[src/rtl/dds_phase_accum.sv]
// DDS phase accumulator / quarter-wave address generator.
// FTW updates arrive through a one-deep valid/ready slot. They are applied at
// accumulator wrap (phase-continuous), on any idle cycle, or on sync_clr.
// Stage 1 registers the offset phase of the current accumulator value.
// Stage 2 splits that phase into quadrant flags, a mirrored table address and
// the interpolation residue.
module dds_phase_accum #(
  parameter int ACC_W  = 32,
  parameter int ADDR_W = 11,
  parameter int FRAC_W = ACC_W - ADDR_W - 2
) (
  input  logic              Fg_CLK,
  input  logic              RESETn,
  input  logic              en,
  input  logic              sync_clr,
  input  logic [ACC_W-1:0]  ftw_data,
  input  logic              ftw_valid,
  output logic              ftw_ready,
  input  logic [ACC_W-1:0]  pow_data,
  input  logic              pow_load,
  output logic [ADDR_W-1:0] Address,
  output logic              out1,
  output logic              out2,
  output logic [FRAC_W-1:0] frac,
  output logic              out_valid,
  output logic              wrap
);

  logic [ACC_W-1:0]  acc, ftw_active, pow_active, pend, phase;
  logic              pend_full, v1, c1;
  logic [ACC_W:0]    sum;
  logic              carry, take, apply, full_nxt;
  logic [ADDR_W-1:0] raw;
  logic              mir;

  // The increment that carries out still uses the old ftw_active, so the
  // carry is taken from the sum built with the current active word.
  assign sum      = {1'b0, acc} + {1'b0, ftw_active};
  assign carry    = en & ~sync_clr & sum[ACC_W];
  assign take     = ftw_valid & ftw_ready;
  assign apply    = pend_full & (~en | sync_clr | sum[ACC_W]);
  assign full_nxt = take | (pend_full & ~apply);

  assign raw = phase[ACC_W-3 -: ADDR_W];
  assign mir = phase[ACC_W-2];

  // Pending FTW slot. Ready is registered so it reads 0 throughout reset.
  // A word can only be captured while the slot is empty, so capture and
  // application never involve the same word in one cycle.
  always_ff @(posedge Fg_CLK or negedge RESETn) begin
    if (!RESETn) begin
      pend       <= '0;
      pend_full  <= 1'b0;
      ftw_active <= '0;
      ftw_ready  <= 1'b0;
    end else begin
      if (take) pend <= ftw_data;
      if (apply) ftw_active <= pend;
      pend_full <= full_nxt;
      ftw_ready <= ~full_nxt;
    end
  end

  // Accumulator: clear has priority over advance. Otherwise the value holds.
  always_ff @(posedge Fg_CLK or negedge RESETn) begin
    if (!RESETn) acc <= '0;
    else if (sync_clr) acc <= '0;
    else if (en) acc <= sum[ACC_W-1:0];
  end

  // Phase offset register. It is not handshaked and takes effect on the next sample.
  always_ff @(posedge Fg_CLK or negedge RESETn) begin
    if (!RESETn) pow_active <= '0;
    else if (pow_load) pow_active <= pow_data;
  end

  // Stage 1: offset phase of the current accumulator value, tagged valid/carry.
  always_ff @(posedge Fg_CLK or negedge RESETn) begin
    if (!RESETn) begin
      phase <= '0;
      v1    <= 1'b0;
      c1    <= 1'b0;
    end else begin
      phase <= acc + pow_active;
      v1    <= en & ~sync_clr;
      c1    <= carry;
    end
  end

  // Stage 2: quadrant split with a quarter-wave mirror on odd quadrants.
  // The data outputs hold across invalid samples.
  always_ff @(posedge Fg_CLK or negedge RESETn) begin
    if (!RESETn) begin
      Address   <= '0;
      out1      <= 1'b0;
      out2      <= 1'b0;
      frac      <= '0;
      out_valid <= 1'b0;
      wrap      <= 1'b0;
    end else begin
      out_valid <= v1;
      wrap      <= c1 & v1;
      if (v1) begin
        out1    <= phase[ACC_W-1];
        out2    <= mir;
        Address <= mir ? ~raw : raw;
        frac    <= mir ? ~phase[FRAC_W-1:0] : phase[FRAC_W-1:0];
      end
    end
  end

endmodule

[config.mk]
export PLATFORM = asap7
export DESIGN_NAME = dds_phase_accum
export DESIGN_NICKNAME = d
export VERILOG_FILES = /design/src/rtl/dds_phase_accum.sv
export SDC_FILE = /design/constraint.sdc
export NUM_CORES = 1
export LEC_CHECK = 0
export ABC_AREA = 1
export BUFFER_PORTS_ARGS = -buffer_cell BUFx2_ASAP7_75t_R
export CAP_MARGIN = 20
export CORE_MARGIN = 1
export CORE_UTILIZATION = 45
export CORNER = TC
export CTS_BUF_LIST = BUFx4_ASAP7_75t_R BUFx8_ASAP7_75t_R BUFx16f_ASAP7_75t_R
export DETAILED_ROUTE_END_ITERATION = 10
export HOLD_SLACK_MARGIN = 8.0
export PLACE_DENSITY = 0.79
export SLEW_MARGIN = 15
export SYNTH_ARGS = -nofsm -noshare
export SYNTH_HDL_FRONTEND = slang
export SYNTH_SLANG_ARGS = --single-unit
[constraint.sdc]
# times in ps, capacitances in fF
create_clock -name Fg_CLK -period 350 [get_ports Fg_CLK]
set_clock_uncertainty 10 [all_clocks]
set_input_delay 70 -clock Fg_CLK [delete_from_list [all_inputs] [get_ports Fg_CLK]]
set_output_delay 70 -clock Fg_CLK [all_outputs]
set_load 2 [all_outputs]
[asap7_excerpts/config.mk]
# Excerpt of asap7/config.mk
# The design's config.mk overrides what is set with ?=.
export DONT_USE_CELLS          = *x1p*_ASAP7* *xp*_ASAP7*
export DONT_USE_CELLS          += SDF* ICG*
export MIN_ROUTING_LAYER       ?= M2
export MIN_CLK_ROUTING_LAYER   ?= M4
export MAX_ROUTING_LAYER       ?= M7
[asap7_excerpts/tech.lef]
# Excerpt of asap7/lef/asap7_tech_1x_201209.lef
LAYER M1
  TYPE ROUTING ;
  DIRECTION VERTICAL ;
  PITCH 0.036 ;
  WIDTH 0.018 ;
END M1
LAYER M2
  TYPE ROUTING ;
  DIRECTION HORIZONTAL ;
  WIDTH 0.018 ;
  PITCH 0.045 0.036 ;
END M2
LAYER M3
  TYPE ROUTING ;
  DIRECTION VERTICAL ;
  PITCH 0.036 ;
  WIDTH 0.018 ;
END M3
LAYER M4
  TYPE ROUTING ;
  DIRECTION HORIZONTAL ;
  PITCH 0.048 ;
  WIDTH 0.024 ;
END M4
LAYER M5
  TYPE ROUTING ;
  DIRECTION VERTICAL ;
  PITCH 0.048 ;
  WIDTH 0.024 ;
END M5
LAYER M6
  TYPE ROUTING ;
  DIRECTION HORIZONTAL ;
  PITCH 0.064 ;
  WIDTH 0.032 ;
END M6
LAYER M7
  TYPE ROUTING ;
  DIRECTION VERTICAL ;
  PITCH 0.064 ;
  WIDTH 0.032 ;
  TYPE ROUTING ;
  DIRECTION VERTICAL ;
END M7
# Excerpt of asap7/lef/asap7sc7p5t_28_R_1x_220121a.lef
SITE asap7sc7p5t
  CLASS CORE ;
  SIZE 0.054 BY 0.270 ;
END asap7sc7p5t
[asap7_excerpts/setRC.tcl]
# Excerpt of asap7/setRC.tcl
# Resistance in kohm and capacitance in fF, per um of wire. Final timing uses extracted values instead.
set_layer_rc -layer M2 -resistance 4.62311E-02 -capacitance 1.84542E-01
set_layer_rc -layer M3 -resistance 3.63251E-02 -capacitance 1.53955E-01
set_layer_rc -layer M4 -resistance 2.03083E-02 -capacitance 1.89434E-01
set_layer_rc -layer M5 -resistance 1.93005E-02 -capacitance 1.71593E-01
set_layer_rc -layer M6 -resistance 1.18619E-02 -capacitance 1.76146E-01
set_layer_rc -layer M7 -resistance 1.25311E-02 -capacitance 1.47030E-01
set_wire_rc -signal -resistance 3.23151E-02 -capacitance 1.73323E-01
set_wire_rc -clock -resistance 5.13971E-02 -capacitance 1.44549E-01
[asap7_excerpts/cells.lib]
/* Parts of the Liberty data used for synthesis and timing (excerpt, values as in the source).
   Cells: for some kinds of gate, the type with the most total area after synthesis of run 1. It
   also covers part of the worst setup path after layout of run 1. Delay tables are given for some
   arcs of that path, cut to the rows and columns near its slews and loads. Of an arc's conditions,
   only those that set its delay on the path are kept. All files have the units and conditions of
   the first. Everything else is left out. */
/* asap7/lib/NLDM/asap7sc7p5t_AO_RVT_TT_nldm_211120.lib.gz */
library (asap7sc7p5t_AO_RVT_TT_nldm_211120) {
  delay_model : table_lookup;
  capacitive_load_unit (1,ff);
  leakage_power_unit : "1pW";
  time_unit : "1ps";
  voltage_unit : "1V";
  nom_temperature : 25;
  nom_voltage : 0.7;
  operating_conditions (PVT_0P7V_25C) {
    process : 1;
    temperature : 25;
    voltage : 0.7;
  }
  lu_table_template (delay_template_7x7_x1) {
    variable_1 : input_net_transition;
    variable_2 : total_output_net_capacitance;
  }
  cell (AO21x1_ASAP7_75t_R) {
    area : 0.08748;
    leakage_power () {
      value : 121.333;
    }
    pin (Y) {
      direction : output;
      function : "(A1 * A2) + (B)";
    }
    pin (A1) {
      direction : input;
      capacitance : 0.556025;
    }
    pin (A2) {
      direction : input;
      capacitance : 0.57002;
    }
    pin (B) {
      direction : input;
      capacitance : 0.570737;
    }
  }
  cell (AOI21x1_ASAP7_75t_R) {
    area : 0.11664;
    pin (Y) {
      direction : output;
      function : "(!A1 * !B) + (!A2 * !B)";
      timing () {
        related_pin : "A2";
        timing_sense : negative_unate;
        timing_type : combinational;
        cell_fall (delay_template_7x7_x1) {
          index_1 ("5, 10, 20, 40");
          index_2 ("0.72, 1.44, 2.88");
          values ( \
            "7.811, 9.91174, 14.0489", \
            "9.02455, 11.1392, 15.2868", \
            "10.9649, 13.3614, 17.7008", \
            "13.8808, 16.7794, 21.8327" \
          );
        }
      }
    }
    pin (A1) {
      direction : input;
      capacitance : 1.11252;
    }
    pin (A2) {
      direction : input;
      capacitance : 0.963289;
    }
    pin (B) {
      direction : input;
      capacitance : 1.13437;
    }
  }
}
/* asap7/lib/NLDM/asap7sc7p5t_INVBUF_RVT_TT_nldm_220122.lib.gz */
library (asap7sc7p5t_INVBUF_RVT_TT_nldm_211120) {
  lu_table_template (delay_template_7x7_x1) {
    variable_1 : input_net_transition;
    variable_2 : total_output_net_capacitance;
  }
  cell (BUFx6f_ASAP7_75t_R) {
    area : 0.1458;
    pin (Y) {
      direction : output;
      function : "A";
      timing () {
        related_pin : "A";
        timing_sense : positive_unate;
        timing_type : combinational;
        cell_rise (delay_template_7x7_x1) {
          index_1 ("20, 40");
          index_2 ("5.76, 11.52, 23.04");
          values ( \
            "22.1322, 26.3731, 34.3126", \
            "27.1907, 31.4782, 39.4574" \
          );
        }
      }
    }
    pin (A) {
      direction : input;
      capacitance : 1.20287;
    }
  }
}
/* asap7/lib/NLDM/asap7sc7p5t_SEQ_RVT_TT_nldm_220123.lib */
library (asap7sc7p5t_SEQ_RVT_TT_nldm_220123) {
  lu_table_template (delay_template_7x7) {
    variable_1 : input_net_transition;
    variable_2 : total_output_net_capacitance;
  }
  cell (DFFASRHQNx1_ASAP7_75t_R) {
    area : 0.37908;
    leakage_power () {
      value : 288.555;
    }
    pin (QN) {
      direction : output;
      function : "IQN";
      timing () {
        related_pin : "CLK";
        timing_sense : non_unate;
        timing_type : rising_edge;
        cell_fall (delay_template_7x7) {
          index_1 ("10, 20, 40");
          index_2 ("1.44, 2.88");
          values ( \
            "59.8579, 68.9454", \
            "63.2169, 72.3062", \
            "68.8819, 77.9739" \
          );
        }
      }
    }
    pin (CLK) {
      direction : input;
      capacitance : 0.462899;
    }
    pin (D) {
      direction : input;
      capacitance : 0.561679;
    }
    pin (RESETN) {
      direction : input;
      capacitance : 0.73979;
    }
    pin (SETN) {
      direction : input;
      capacitance : 1.07945;
    }
    ff (IQN,IQNN) {
      clear : "!SETN";
      clocked_on : "CLK";
      next_state : "!D";
      preset : "!RESETN";
    }
  }
}
/* asap7/lib/NLDM/asap7sc7p5t_SIMPLE_RVT_TT_nldm_211120.lib.gz */
library (asap7sc7p5t_SIMPLE_RVT_TT_nldm_211120) {
  lu_table_template (delay_template_7x7_x1) {
    variable_1 : input_net_transition;
    variable_2 : total_output_net_capacitance;
  }
  cell (FAx1_ASAP7_75t_R) {
    area : 0.20412;
    pin (CON) {
      direction : output;
      function : "(!A * !B) + (!A * !CI) + (!B * !CI)";
      timing () {
        related_pin : "CI";
        timing_sense : negative_unate;
        timing_type : combinational;
        when : "(!A * B)";
        cell_rise (delay_template_7x7_x1) {
          index_1 ("5, 10, 20, 40");
          index_2 ("1.44, 2.88");
          values ( \
            "24.3588, 35.7799", \
            "25.8776, 37.3081", \
            "28.9828, 40.3977", \
            "35.5839, 47.0042" \
          );
        }
      }
    }
    pin (SN) {
      direction : output;
      function : "(A * B * !CI) + (A * !B * CI) + (!A * B * CI) + (!A * !B * !CI)";
    }
    pin (A) {
      direction : input;
      capacitance : 1.82696;
    }
    pin (B) {
      direction : input;
      capacitance : 1.99671;
    }
    pin (CI) {
      direction : input;
      capacitance : 1.49446;
    }
  }
  cell (NAND2x1_ASAP7_75t_R) {
    area : 0.08748;
    leakage_power () {
      value : 91.2355;
    }
    pin (Y) {
      direction : output;
      function : "(!A) + (!B)";
    }
    pin (A) {
      direction : input;
      capacitance : 0.990183;
    }
    pin (B) {
      direction : input;
      capacitance : 0.990331;
    }
  }
  cell (NAND2x2_ASAP7_75t_R) {
    area : 0.1458;
    pin (Y) {
      direction : output;
      function : "(!A) + (!B)";
      timing () {
        related_pin : "B";
        timing_sense : negative_unate;
        timing_type : combinational;
        cell_rise (delay_template_7x7_x1) {
          index_1 ("5, 10, 20, 40, 80");
          index_2 ("1.44, 2.88, 5.76");
          values ( \
            "8.55846, 11.6375, 17.5814", \
            "10.295, 13.3457, 19.2224", \
            "13.4508, 16.9193, 22.8014", \
            "17.9853, 22.6464, 30.0821", \
            "24.4276, 30.8978, 40.9095" \
          );
        }
      }
    }
    pin (A) {
      direction : input;
      capacitance : 1.92205;
    }
    pin (B) {
      direction : input;
      capacitance : 2.03952;
    }
  }
  cell (NOR2x1_ASAP7_75t_R) {
    area : 0.08748;
    leakage_power () {
      value : 82.0628;
    }
    pin (Y) {
      direction : output;
      function : "(!A * !B)";
      timing () {
        related_pin : "A";
        timing_sense : negative_unate;
        timing_type : combinational;
        cell_rise (delay_template_7x7_x1) {
          index_1 ("20, 40, 80");
          index_2 ("1.44, 2.88");
          values ( \
            "16.6966, 22.4117", \
            "20.6124, 27.3509", \
            "25.9927, 34.468" \
          );
        }
      }
    }
    pin (A) {
      direction : input;
      capacitance : 1.00136;
    }
    pin (B) {
      direction : input;
      capacitance : 1.01718;
    }
  }
  cell (XOR2x2_ASAP7_75t_R) {
    area : 0.16038;
    leakage_power () {
      value : 239.295;
    }
    pin (Y) {
      direction : output;
      function : "(A * !B) + (!A * B)";
    }
    pin (A) {
      direction : input;
      capacitance : 0.920837;
    }
    pin (B) {
      direction : input;
      capacitance : 0.972031;
    }
  }
}
## Word-level counts from Yosys, hierarchy flattened

Cells that the tools add are included.
W data, S select, Z words.

| operators by class | value |
|---|---|
| $add $sub $neg | 2 |
| muxes and demuxes | 4 |
| bitwise gates (word level) | 15 |
| reductions and logical operators | 1 |

Operator list:

| cell | count |
|---|---|
| $mux W32 | 2 |
| $add A32 B32 Y33 | 1 |
| $add A32 B32 Y32 | 1 |
| $mux W19 | 1 |
| $not A19 Y19 | 1 |
| $mux W11 | 1 |
| $not A11 Y11 | 1 |
| $and A1 B1 Y1 | 6 |
| $not A1 Y1 | 4 |
| $or A1 B1 Y1 | 3 |
| $reduce_bool A2 Y1 | 1 |

| word-level totals | value |
|---|---|
| register bits after elaboration | 198 |
| output and inout port bits | 35 |
| word-level logic and storage cells | 37 |

## Longest topological paths before layout

Gate-level depths: netlist of run 1.

| depth | value |
|---|---|
| depth in word-level cells | 8 |
| gate-level depth with buffers | 14 |

## Least setup slack after synthesis of run 1

Ideal clock, no wire load.

| timing | value |
|---|---|
| path kind | register to register |
| start | reg acc[0] |
| end | reg ftw_active[22] |
| library setup time | 22.3 ps |
| arrival | 360.0 ps |
| data required time | 317.7 ps |
| path slack | -42.3 ps |
| cell stages (with the launch flop) | 15 |
| buffers on the path | 1 |
| clock period less this slack | 392.3 ps |
| cells stage by stage | DFFASRHQNx1 -> NOR2x1 -> INVx1 -> FAx1 -> NAND2x1 -> AOI21x1 -> NAND2x1 -> NAND2x2 -> NAND2x2 -> NAND2x2 -> AOI21x1 -> AOI21x1 -> BUFx6f -> NAND2x1 -> NAND2x1 |

| on the way | value |
|---|---|
| word-level cells in the longest chain between the ends | 3 |

RTL lines:

| what | RTL line | text |
|---|---|---|
| from (decl) | 29 | `logic [ACC_W-1:0] acc, ftw_active, pow_active, pend, phase;` |
| from (signal assigned) | 68 | `else if (en) acc <= sum[ACC_W-1:0];` |
| $add A32 B32 Y33 | 38 | `assign sum = {1'b0, acc} + {1'b0, ftw_active};` |
| $or A1 B1 Y1 | 41 | `assign apply = pend_full & (~en \| sync_clr \| sum[ACC_W]);` |
| $and A1 B1 Y1 | 41 |  |
| to (signal assigned) | 58 | `if (apply) ftw_active <= pend;` |
| to (decl) | 29 |  |

Every way passes these cells.
A chain may end at the register's enable or synchronous reset.

## Worst setup path after layout of run 1

| timing | value |
|---|---|
| start | reg acc[0] |
| end | reg ftw_active[12] |

The elaborated chain is that of the path after synthesis.

## Use of the excerpt's cells after synthesis of run 1

Instances and area:

| library cell | count | total area (sq um) |
|---|---|---|
| DFFASRHQNx1 | 198 | 75.058 |
| XOR2x2 | 101 | 16.198 |
| NOR2x1 | 179 | 15.659 |
| NAND2x1 | 177 | 15.484 |
| AO21x1 | 159 | 13.909 |
| AOI21x1 | 73 | 8.515 |
| NAND2x2 | 12 | 1.750 |
| BUFx6f | 6 | 0.875 |
| FAx1 | 2 | 0.408 |
| other types (24) | 529 | 43.580 |
| all cells | 1436 | 191.435 |

## Worst setup path after layout of run 1, arc by arc

With extracted wires. A load is pins plus wire; the timer also models wire resistance, so a delay can differ from the table's value at that load.

| start of the path | value |
|---|---|
| path kind | register to register |
| clock arrival at the launching flip-flop | 110.5 ps |

Arcs:

| library cell | pins | transitions | input wire delay (ps) | input transition (ps) | output load (fF) | cell delay (ps) | arrival at the output (ps) |
|---|---|---|---|---|---|---|---|
| DFFASRHQNx1 | CLK -> QN | rise -> fall | 0.0 | 15.9 | 1.74 | 63.7 | 174.1 |
| NOR2x1 | A -> Y | fall -> rise | 0.1 | 30.2 | 1.92 | 20.7 | 195.0 |
| INVx2 | A -> Y | rise -> fall | 0.1 | 25.9 | 2.28 | 12.6 | 207.7 |
| FAx1 | CI -> CON | fall -> rise | 0.1 | 14.0 | 1.89 | 30.7 | 238.5 |
| NAND2x1 | A -> Y | rise -> fall | 0.1 | 54.5 | 1.70 | 18.8 | 257.4 |
| AOI21x1 | A2 -> Y | fall -> rise | 0.1 | 19.9 | 1.80 | 18.5 | 276.1 |
| NAND2x1 | B -> Y | rise -> fall | 0.1 | 23.5 | 3.35 | 19.8 | 296.0 |
| NAND2x2 | B -> Y | fall -> rise | 0.8 | 27.3 | 4.04 | 21.4 | 318.2 |
| NAND2x2 | B -> Y | rise -> fall | 0.5 | 25.9 | 2.45 | 13.3 | 332.0 |
| NAND2x2 | B -> Y | fall -> rise | 0.3 | 15.5 | 1.87 | 13.0 | 345.3 |
| AOI21x1 | A2 -> Y | rise -> fall | 0.1 | 15.7 | 1.72 | 13.2 | 358.6 |
| AOI21x1 | A2 -> Y | fall -> rise | 0.1 | 17.6 | 1.29 | 15.8 | 374.6 |
| BUFx6f | A -> Y | rise -> rise | 0.1 | 27.7 | 9.99 | 26.4 | 401.2 |
| BUFx6f | A -> Y | rise -> rise | 1.0 | 20.9 | 13.26 | 27.2 | 429.4 |
| NAND2x2 | B -> Y | rise -> fall | 1.6 | 25.3 | 1.22 | 10.6 | 441.6 |
| NAND2x1 | B -> Y | fall -> rise | 0.1 | 11.7 | 0.62 | 10.2 | 451.9 |

| end of the path | value |
|---|---|
| arrival | 452.0 ps |
| data required time | 428.4 ps |
| path slack | -23.5 ps |

==> flow_summary.yaml, run 1 <==
timing:
  finalCritPeriodShare_pct: 106.7
  rsz0062_at_grt: "true"
  relSlewSlack_pct: 46.67
  worst_pin_slew_ps: 170.6
  setup_violations: 33
  slew_viol_final: 0
  hold_violations: 0
  finalSetupTns_ps: -640.3
  min_period_ps: 373.5
  setup_slack_ps: -23.53
  fmax_mhz: 2677
clock_tree:
  cts_tree: "built"
  clk_pin_slew_ps: 18
  h-tree-depth: 4
  max-clock-path-buffers: 2
  cts.sinks: 198
  clock-root-buffer: "BUFx4"
  clock_latency_ps: 111
  numCtsBuffers: 17
logic_synthesis:
  synth-main-ff-cell: "DFFASRHQNx1"
  ys_types: 33
  synthArstFlopShare_pct: 100.0
  netlist_area_um2: 191.4
  synthCells: 1436
  ys_seq_elements: 198
  yosysWarnings: 1
  yosysSeqAreaShare_pct: 39.21
  synth_area_per_cell_um2: 0.1333
final_layout:
  area_delta_synth_final_pct: 27.44
  fin_cells: 2203
  fillers: 2075
  drive_above_1_share_pct: 35.45
  n_antenna_cell: 0
  fin_nets: 2110
place:
  hpwlAfterDp_um: 2981
  gp_congestion: 0.5621
  place_ws_ps: -22.08
  io_buffers: 104
  dpl.cell_count: 1974
power:
  clkPwrFrac_pct: 18.9
  intPower_mw: 2.109
  power.density_nw_per_um2: 13920
  p_comb_share_pct: 51.9
  switchingPower_mw: 1.286
  pwr-share-seq_pct: 29.2
  p_sw_share_pct: 37.88
  max-vdd-ir-drop_mv: 4.969
  p_leak_nw: 185.8
floorplan:
  rows: 76
  fp.dieH_um: 22.63
  coreArea_um2: 422.2
  die_area_um2: 511.9
  start_util_pct: 45.34
  io_pins: 105
  fp.dieW_um: 22.63
grt:
  grt_pass1_vias: 13150
  grt_pass1_wl_um: 6102
  grt_max_degree: 65
  grt-ovfl-total: 0
  track_usage_pct: 9.105
critical_path:
  crit_type: "reg2reg"
  cp.required_ps: 428
  crit_arrival_ps: 452
  crit_top_cell: "NAND2x2"
  cpPeakStageDelay_ps: 64
  critPathLaunchType: "register"
  worstPathCellList: "NOR2x1, INVx2, FAx1, NAND2x1, AOI21x1, NAND2x1, NAND2x2, NAND2x2, NAND2x2, AOI21x1, AOI21x1, BUFx6f, BUFx6f, NAND2x2, NAND2x1"
  slowest_stage: "DFFASRHQNx1"
  endpoint_kind: "register"
  crit_fanout: 6
routing:
  routed_wl_um: 3726
  vias_per_cell: 6.172
  drtAntennaViolNets: 0
  dr.pass1.iters: 4
  wl_per_cell_um: 1.691
  vias: 13600
  drc_errors: 0
  first_iter_violations: 192
worst_hold_path:
  min_path_type: "in2reg"
status:
  outcome: "finished with violations"
  violations: "setup timing"
flow_run:
  cap_viol_max_count: 0
==> final timing paths <==
| path | slack [ps] | cells past startpoint | startpoint | end |
|---|---|---|---|---|
| worst max-delay path | -24 | 15 | acc[0]$_DFFE_PN0P_ | ftw_active[12]$_DFFE_PN0P_ |
| worst min-delay path | 15 | 5 | ftw_data[12] | pend[12]$_DFFE_PN0P_ |
| worst max register to register | -24 | 15 | acc[0]$_DFFE_PN0P_ | ftw_active[12]$_DFFE_PN0P_ |
| worst min register to register | 36 | 1 | c1$_DFF_PN0_ | wrap$_DFF_PN0_ |
| max in group asynchronous | 230 | 5 | RESETn | frac[6]$_DFFE_PN0P_ |
| min in group asynchronous | 19 | 5 | RESETn | c1$_DFF_PN0_ |
==> power by group through the flow <==
stage          Combinational (mW)  Clock, mW  Sequential, mW
2_1_floorplan                1.30          0            1.02
3_3_place_gp                 1.66          0            1.00
3_5_place_dp                 1.68          0            1.01
4_1_cts                      1.75      0.651           0.994
5_1_grt                      1.85      0.670            1.00
6_report                     1.76      0.643           0.992
==> layer usage <==
layer	vias up	global-route usage (%)	wire length, um
M4	61	1.911	332
M1	5519	-	-
M3	619	20.02	1969
M2	7399	20.51	1355
M6	0	0	0
M7	-	0	0
M5	0	1.716	68
==> registers in the layout, summed over array words and instances, names as in the netlist, 11 cells and up <==
register,flops
Address,11
pow_active,32
frac,19
pend,32
ftw_active,32
phase,32
acc,32
==> cell families (layout without fill, tap and decap cells) <==
logic type	count (synthesis)	in the layout	synth area share, %
buffers and inverters	249	667	6.946
adders and majority gates	4	4	0.3503
other	1	198	0.02285
and+or+nand+nor	506	506	23.91
AOI/OAI and AO/OA	356	356	19.33
DFF	198	198	39.21
xor gates and xnor gates	122	122	10.23
==> cells in the mapped netlist, types with 7 or more instances <==
cell type / instances / share of area, %
AO21x1: 159 / 7.3
AND3x1: 36 / 1.6
NAND2x1: 177 / 8.1
OAI21x1: 91 / 5.5
DFFASRHQNx1: 198 / 39
XOR2x2: 101 / 8.5
AOI21x1: 73 / 4.4
INVx1: 192 / 4.4
XNOR2x2: 20 / 1.7
BUFx3: 11 / 0.50
OAI22x1: 7 / 0.53
NAND2x2: 12 / 0.91
AO32x1: 11 / 0.67
NOR2x1: 179 / 8.2
OA21x2: 12 / 0.64
OR2x2: 11 / 0.50
BUFx2: 32 / 1.2
AND2x2: 64 / 2.9
OR3x1: 15 / 0.69
==> area by class of cell <==
type | count | area, um^2 | share of cell area (%)
multi-input cells | 988 | 104.1 | 42.69
flip-flops and latches | 198 | 75.06 | 30.77
repair buffers | 439 | 35.87 | 14.70
inverters | 196 | 8.806 | 3.610
tie cells | 198 | 8.661 | 3.550
clock buffers | 19 | 5.584 | 2.289
well taps | 152 | 4.432 | 1.817
clock inverters | 13 | 1.414 | 0.5797
==> worst max-delay path: cells and delay by family (launching register included) <==
family / cells / cell delay, ps
adder cells (fa/ha/maj): 1 / 31
AND/OR/NAND/NOR: 8 / 128
AO/OA/AOI/OAI: 3 / 48
flip-flops: 1 / 64
buffers and inverters: 3 / 66
==> per-stage QoR <==
step	power [mW]	instance area (um^2)	hold slack, ps	utilization, %
final	3.395	244.0	14.67	57.79
after global placement	2.668	220.9	40.59	52.32
after floorplan	2.315	200.5	38.84	-
after detailed placement	2.690	220.9	42.00	52.32
after CTS	3.390	241.9	9.659	57.30
after global routing	3.521	244.0	9.280	57.79
==> timing repair <==
action / in CTS / in global routing
gates cloned: 4 / 0
pin swaps: 12 / 32
endpoints found under the setup margin: 39 / 54
hold buffers: 168 / 1
resized for setup: 16 / 21
hold endpoints to repair: 115 / 11
setup buffers: 11 / 14
==> cells in the final DEF (no fill, tap or decap), types with 2 or more instances in the layout <==
cell type / count
INVx6: 3
NAND2x1: 163
OAI21x1: 91
AO22x1: 2
INVx4: 4
BUFx8: 2
NAND3x1: 6
BUFx6f: 19
TIEHIx1: 198
BUFx16f: 16
AOI21x1: 73
AND2x2: 63
BUFx3: 145
NOR3x1: 2
BUFx2: 272
INVx1: 184
XOR2x2: 101
AO21x1: 159
AND3x1: 36
AND2x4: 3
NOR2x1: 175
OR2x2: 11
FAx1: 2
NAND2x2: 26
OA21x2: 12
OR3x1: 15
MAJx2: 2
NOR2x2: 6
OAI22x1: 7
AO32x1: 11
INVx5: 2
INVx2: 12
INVx3: 3
DFFASRHQNx1: 198
XNOR2x2: 20
No activity file was read; power rests on OpenSTA's default activity.
==> inputs of run 2 (changes only) <==
CORE_ASPECT_RATIO = 0.9   (was not set)
CTS_CLUSTER_DIAMETER = 8   (was not set)
==> run 2 against run 1 <==
  * Global-route usage about the same
  * The run still ends with setup timing unresolved
  * Hold slack got worse by 2.7 ps
  * Sequential share of layout area increased by 0.90 points
==> flow_summary.yaml, run 2 (synthesis results as in run 1) <==
timing:
  setup_slack_ps: -25.21
  min_period_ps: 375.2
  setup_violations: 32
  relSlewSlack_pct: 50.57
  slew_viol_final: 0
  timing.hold.ws_ps: 11.95
  hold_violations: 0
  rsz0062_at_grt: "true"
  fmax_mhz: 2665
  worst_pin_slew_ps: 158.2
  finalCritPeriodShare_pct: 107.2
final_layout:
  n_antenna_cell: 0
  fillers: 2094
  seqCellArea_um2: 75.06
  multi_input_area_um2: 104.1
  drive_above_1_share_pct: 32.09
  fin_nets: 2010
  area_delta_synth_final_pct: 23.81
  most-common-layout-cells: "DFFASRHQNx1, TIEHIx1, INVx1, NOR2x1, BUFx3"
critical_path:
  endpoint_kind: "register"
  crit_arrival_ps: 423
  crit_type: "reg2reg"
  crit_fanout: 6
  cp.required_ps: 398
  critPathLaunchType: "register"
power:
  pwr-share-seq_pct: 29.1
  p_sw_share_pct: 38.46
  clkPwrFrac_pct: 19.5
  p_leak_nw: 180.3
  intPower_mw: 2.102
  power.density_nw_per_um2: 14410
  switchingPower_mw: 1.314
  p_comb_share_pct: 51.4
  power.total_mw: 3.416
  max-vdd-ir-drop_mv: 10.33
clock_tree:
  clk_pin_slew_ps: 16
  h-tree-depth: 4
  clock-root-buffer: "BUFx8"
  cts_tree: "built"
  clock_latency_ps: 82
  max-clock-path-buffers: 2
  cts.sinks: 198
  numCtsBuffers: 17
place:
  io_buffers: 104
  place_ws_ps: -23.70
  gp_congestion: 0.5451
  hpwlAfterDp_um: 2999
worst_hold_path:
  min_path_type: "in2reg"
grt:
  grt_max_degree: 64
  grt_pass1_wl_um: 6059
  grt_pass1_vias: 12610
  track_usage_pct: 9.103
  grt-ovfl-total: 0
floorplan:
  die_area_um2: 512.0
  start_util_pct: 45.36
  io_pins: 105
  fp.dieH_um: 21.57
  rows: 72
  fp.dieW_um: 23.74
  coreArea_um2: 422.0
routing:
  vias_per_cell: 6.280
  wl_per_cell_um: 1.784
  dr.pass1.iters: 3
  first_iter_violations: 189
  drc_errors: 0
  drtAntennaViolNets: 0
  routed_wl_um: 3738
  vias: 13160
status:
  outcome: "finished with violations"
  violations: "setup timing"
flow_run:
  cap_viol_max_count: 0
## run 2: cell types whose count changed in the layout (fill, tap and decap cells not counted), sizes merged
cell and delta:
BUF -101, CKINVDC +1
## run 2: power groups by stage
stage                     Combinational (mW)  Sequential (mW)  Clock (mW)
after floorplan                         1.30             1.02           0
after global placement                  1.68             1.00           0
after detailed placement                1.70             1.01           0
after CTS                               1.73            0.996       0.671
after global routing                    1.84             1.01       0.691
final                                   1.76            0.995       0.664
## run 2: path summary, 6_finish.rpt
path / to / slack [ps] / cells past startpoint / start
min in group asynchronous: pow_active[15]$_DFFE_PN0P_ / 18 / 3 / RESETn
max in group asynchronous: ftw_active[15]$_DFFE_PN0P_ / 251 / 3 / RESETn
worst max-delay path: ftw_active[15]$_DFFE_PN0P_ / -25 / 15 / acc[0]$_DFFE_PN0P_
worst max register to register: ftw_active[15]$_DFFE_PN0P_ / -25 / 15 / acc[0]$_DFFE_PN0P_
worst min register to register: wrap$_DFF_PN0_ / 39 / 1 / c1$_DFF_PN0_
worst min-delay path: pend[31]$_DFFE_PN0P_ / 12 / 3 / ftw_data[31]
## run 2: worst max-delay path, cell delays in order (launching register included)
cell and delay, ps:
DFFASRHQNx1 64, NOR2x1 22, INVx2 14, FAx1 31
NAND2x1 20, AOI21x1 20, NAND2x1 20, NAND2x2 21
NAND2x2 13, NAND2x2 13, AOI21x1 13, AOI21x1 16
BUFx6f 27, BUFx6f 23, NAND2x1 11, NAND2x1 11
## run 2: metal layers
| layer | vias up | GRT usage (%) | wire length (um) |
|---|---|---|---|
| M1 | 5318 | - | - |
| M2 | 7164 | 21.31 | 1408 |
| M3 | 608 | 19.07 | 1879 |
| M4 | 66 | 2.111 | 357 |
| M5 | 0 | 1.892 | 92 |
| M6 | 0 | 0 | 0 |
| M7 | - | 0 | 0 |
## run 2: area by class of cell
cell class / count / area share [%]
well taps: 144 / 1.772
tie cells: 198 / 3.654
clock inverters: 14 / 0.8551
repair buffers: 339 / 12.09
inverters: 196 / 3.703
clock buffers: 18 / 2.313
flip-flops and latches: 198 / 31.67
multi-input cells: 988 / 43.94
## run 2: stage by stage
step / std cells / utilization (%) / cell area, um^2 / TNS, ps
CTS: 2070 / 55.52 / 234.3 / -621.0
finish: 2095 / 56.16 / 237.0 / -715.6
global route: 2095 / 56.16 / 237.0 / -1367
global placement: 1975 / 52.45 / 221.3 / -302.4
floorplan: 1633 / - / 200.5 / -1263
detailed placement: 1975 / 52.45 / 221.3 / -511.0
## run 2: repair_timing
action,CTS,global route
gates resized for setup,18,14
hold buffers,54,1
pin swaps,5,36
endpoints found under the setup margin,39,58
gates cloned,4,0
hold endpoints to repair,71,1
setup buffers,5,25
==> inputs of run 3 (changes only) <==
CORE_MARGIN = 1.2   (was 1)
==> run 3 against run 2 <==
  * The run still ends with setup timing unresolved
  * Setup slack worse by 3.2 ps
  * Critical path depth down 2
  * Core utilization up 1.4 points
  * Via count up 1.7%
  * Sequential cell count unchanged
  * Largest cell class unchanged
  * Critical path type unchanged
  * Sequential power about the same
==> flow_summary.yaml, run 3 (synthesis results as in run 1) <==
final_layout:
  n_antenna_cell: 0
  drive_above_1_share_pct: 32.74
  most-common-layout-cells: "DFFASRHQNx1, TIEHIx1, INVx1, NOR2x1, BUFx2"
  area_delta_synth_final_pct: 24.86
  fin_area_um2: 239.0
  fillers: 2061
  post-route-util_pct: 57.58
  fin_cells: 2100
  fin_nets: 2017
timing:
  rsz0062_at_grt: "true"
  setup_violations: 33
  slew_viol_final: 0
  finalSetupTns_ps: -801.5
  min_period_ps: 378.4
  worst_pin_slew_ps: 119.0
  finalCritPeriodShare_pct: 108.1
  fmax_mhz: 2643
  setup_slack_ps: -28.43
  hold_violations: 0
  timing.hold.ws_ps: 12.49
  relSlewSlack_pct: 62.81
routing:
  vias_per_cell: 6.374
  routed_wl_um: 3812
  wl_m2_um: 1443
  drc_errors: 0
  wl_m3_um: 1916
  first_iter_violations: 267
  wl_per_cell_um: 1.815
  dr.pass1.iters: 4
  vias: 13390
  drtAntennaViolNets: 0
  wl_m4_um: 371
clock_tree:
  h-tree-depth: 4
  cts.sinks: 198
  clock-root-buffer: "BUFx8"
  clock_latency_ps: 89
  max-clock-path-buffers: 2
  clk_pin_slew_ps: 18
  numCtsBuffers: 17
  cts_tree: "built"
critical_path:
  crit_type: "reg2reg"
  reg2reg_to: "ftw_active[30]$_DFFE_PN0P_"
  critPathLaunchType: "register"
  r2r_cells: 13
  startpoint: "ftw_active[0]$_DFFE_PN0P_"
  crit_arrival_ps: 432
  cp.required_ps: 403
  endpoint_kind: "register"
  cp-endpoint: "ftw_active[30]$_DFFE_PN0P_"
  r2r_start: "ftw_active[0]$_DFFE_PN0P_"
  crit_fanout: 19
  r2r_slack_ps: -28
flow_run:
  cap_viol_max_count: 0
floorplan:
  rows: 71
  die_area_um2: 530.3
  start_util_pct: 46.12
  coreArea_um2: 415.1
  fp.dieW_um: 24.14
  fp.dieH_um: 21.97
  io_pins: 105
grt:
  grt_pass1_vias: 12440
  grt_pass1_wl_um: 6093
  grt-ovfl-total: 0
  grt_max_degree: 62
  track_usage_pct: 8.803
place:
  place_ws_ps: -19.73
  hpwlAfterDp_um: 3027
  place_area_um2: 221.1
  dpl.cell_count: 1970
  gp_congestion: 0.5592
  io_buffers: 104
power:
  p_leak_nw: 180.7
  power.density_nw_per_um2: 14340
  max-vdd-ir-drop_mv: 7.451
  power.total_mw: 3.428
status:
  outcome: "finished with violations"
  violations: "setup timing"
worst_hold_path:
  min_path_type: "in2reg"
  worstHoldPathCells: 3
## run 3: cell type report
type / instances / area [um^2] / area share [%]
clock inverter: 15 / 3.368 / 1.409
inverter: 196 / 8.763 / 3.666
timing repair buffer: 346 / 29.17 / 12.21
multi-input combinational: 988 / 104.6 / 43.74
clock buffer: 17 / 5.307 / 2.220
sequential: 198 / 75.06 / 31.40
tie: 198 / 8.661 / 3.623
tap: 142 / 4.141 / 1.732
## run 3: power by group
group	total, mW	switching, mW	leakage (nW)	internal (mW)
Sequential	0.994	0.137	33.2	0.857
Clock	0.674	0.317	10.9	0.357
Combinational	1.76	0.878	137	0.881
Total	3.43	1.33	181	2.10
## run 3: repair_timing
| item | 4_1_cts | 5_1_grt |
|---|---|---|
| endpoints found under the setup margin | 43 | 60 |
| gates cloned | 4 | 0 |
| resized for setup | 18 | 19 |
| hold endpoints to repair | 102 | 1 |
| pin swaps | 21 | 35 |
| hold buffers | 67 | 1 |
| setup buffers | 12 | 15 |
## run 3: metal layers
| metal | share of wire (%) | track usage (%) |
|---|---|---|
| M3 | 50 | 18.20 |
| M7 | 0 | 0 |
| M5 | 2.1 | 1.767 |
| M4 | 9.7 | 1.963 |
| M6 | 0 | 0 |
| M2 | 38 | 20.91 |
## run 3: critical path: stages, from the launching register on
cell         delay [ps]
DFFASRHQNx1          62
NOR2x1               21
INVx2                15
FAx1                 24
NAND2x1              27
AOI21x1              18
NAND2x1              25
NAND2x2              18
AOI21x1              17
OAI21x1              16
OAI21x1              23
BUFx10               35
NAND2x1              19
NAND2x2              15
## run 3: worst min path at each step
stage | startpoint | end | slack (ps)
final | pow_data[25] | pow_active[25]$_DFFE_PN0P_ | 12
after CTS | pow_data[29] | pow_active[29]$_DFFE_PN0P_ | 10
after global placement | c1$_DFF_PN0_ | wrap$_DFF_PN0_ | 41
after detailed placement | c1$_DFF_PN0_ | wrap$_DFF_PN0_ | 41
after floorplan | RESETn | Address[0]$_DFFE_PN0P_ | 39
after global routing | pow_data[25] | pow_active[25]$_DFFE_PN0P_ | 9
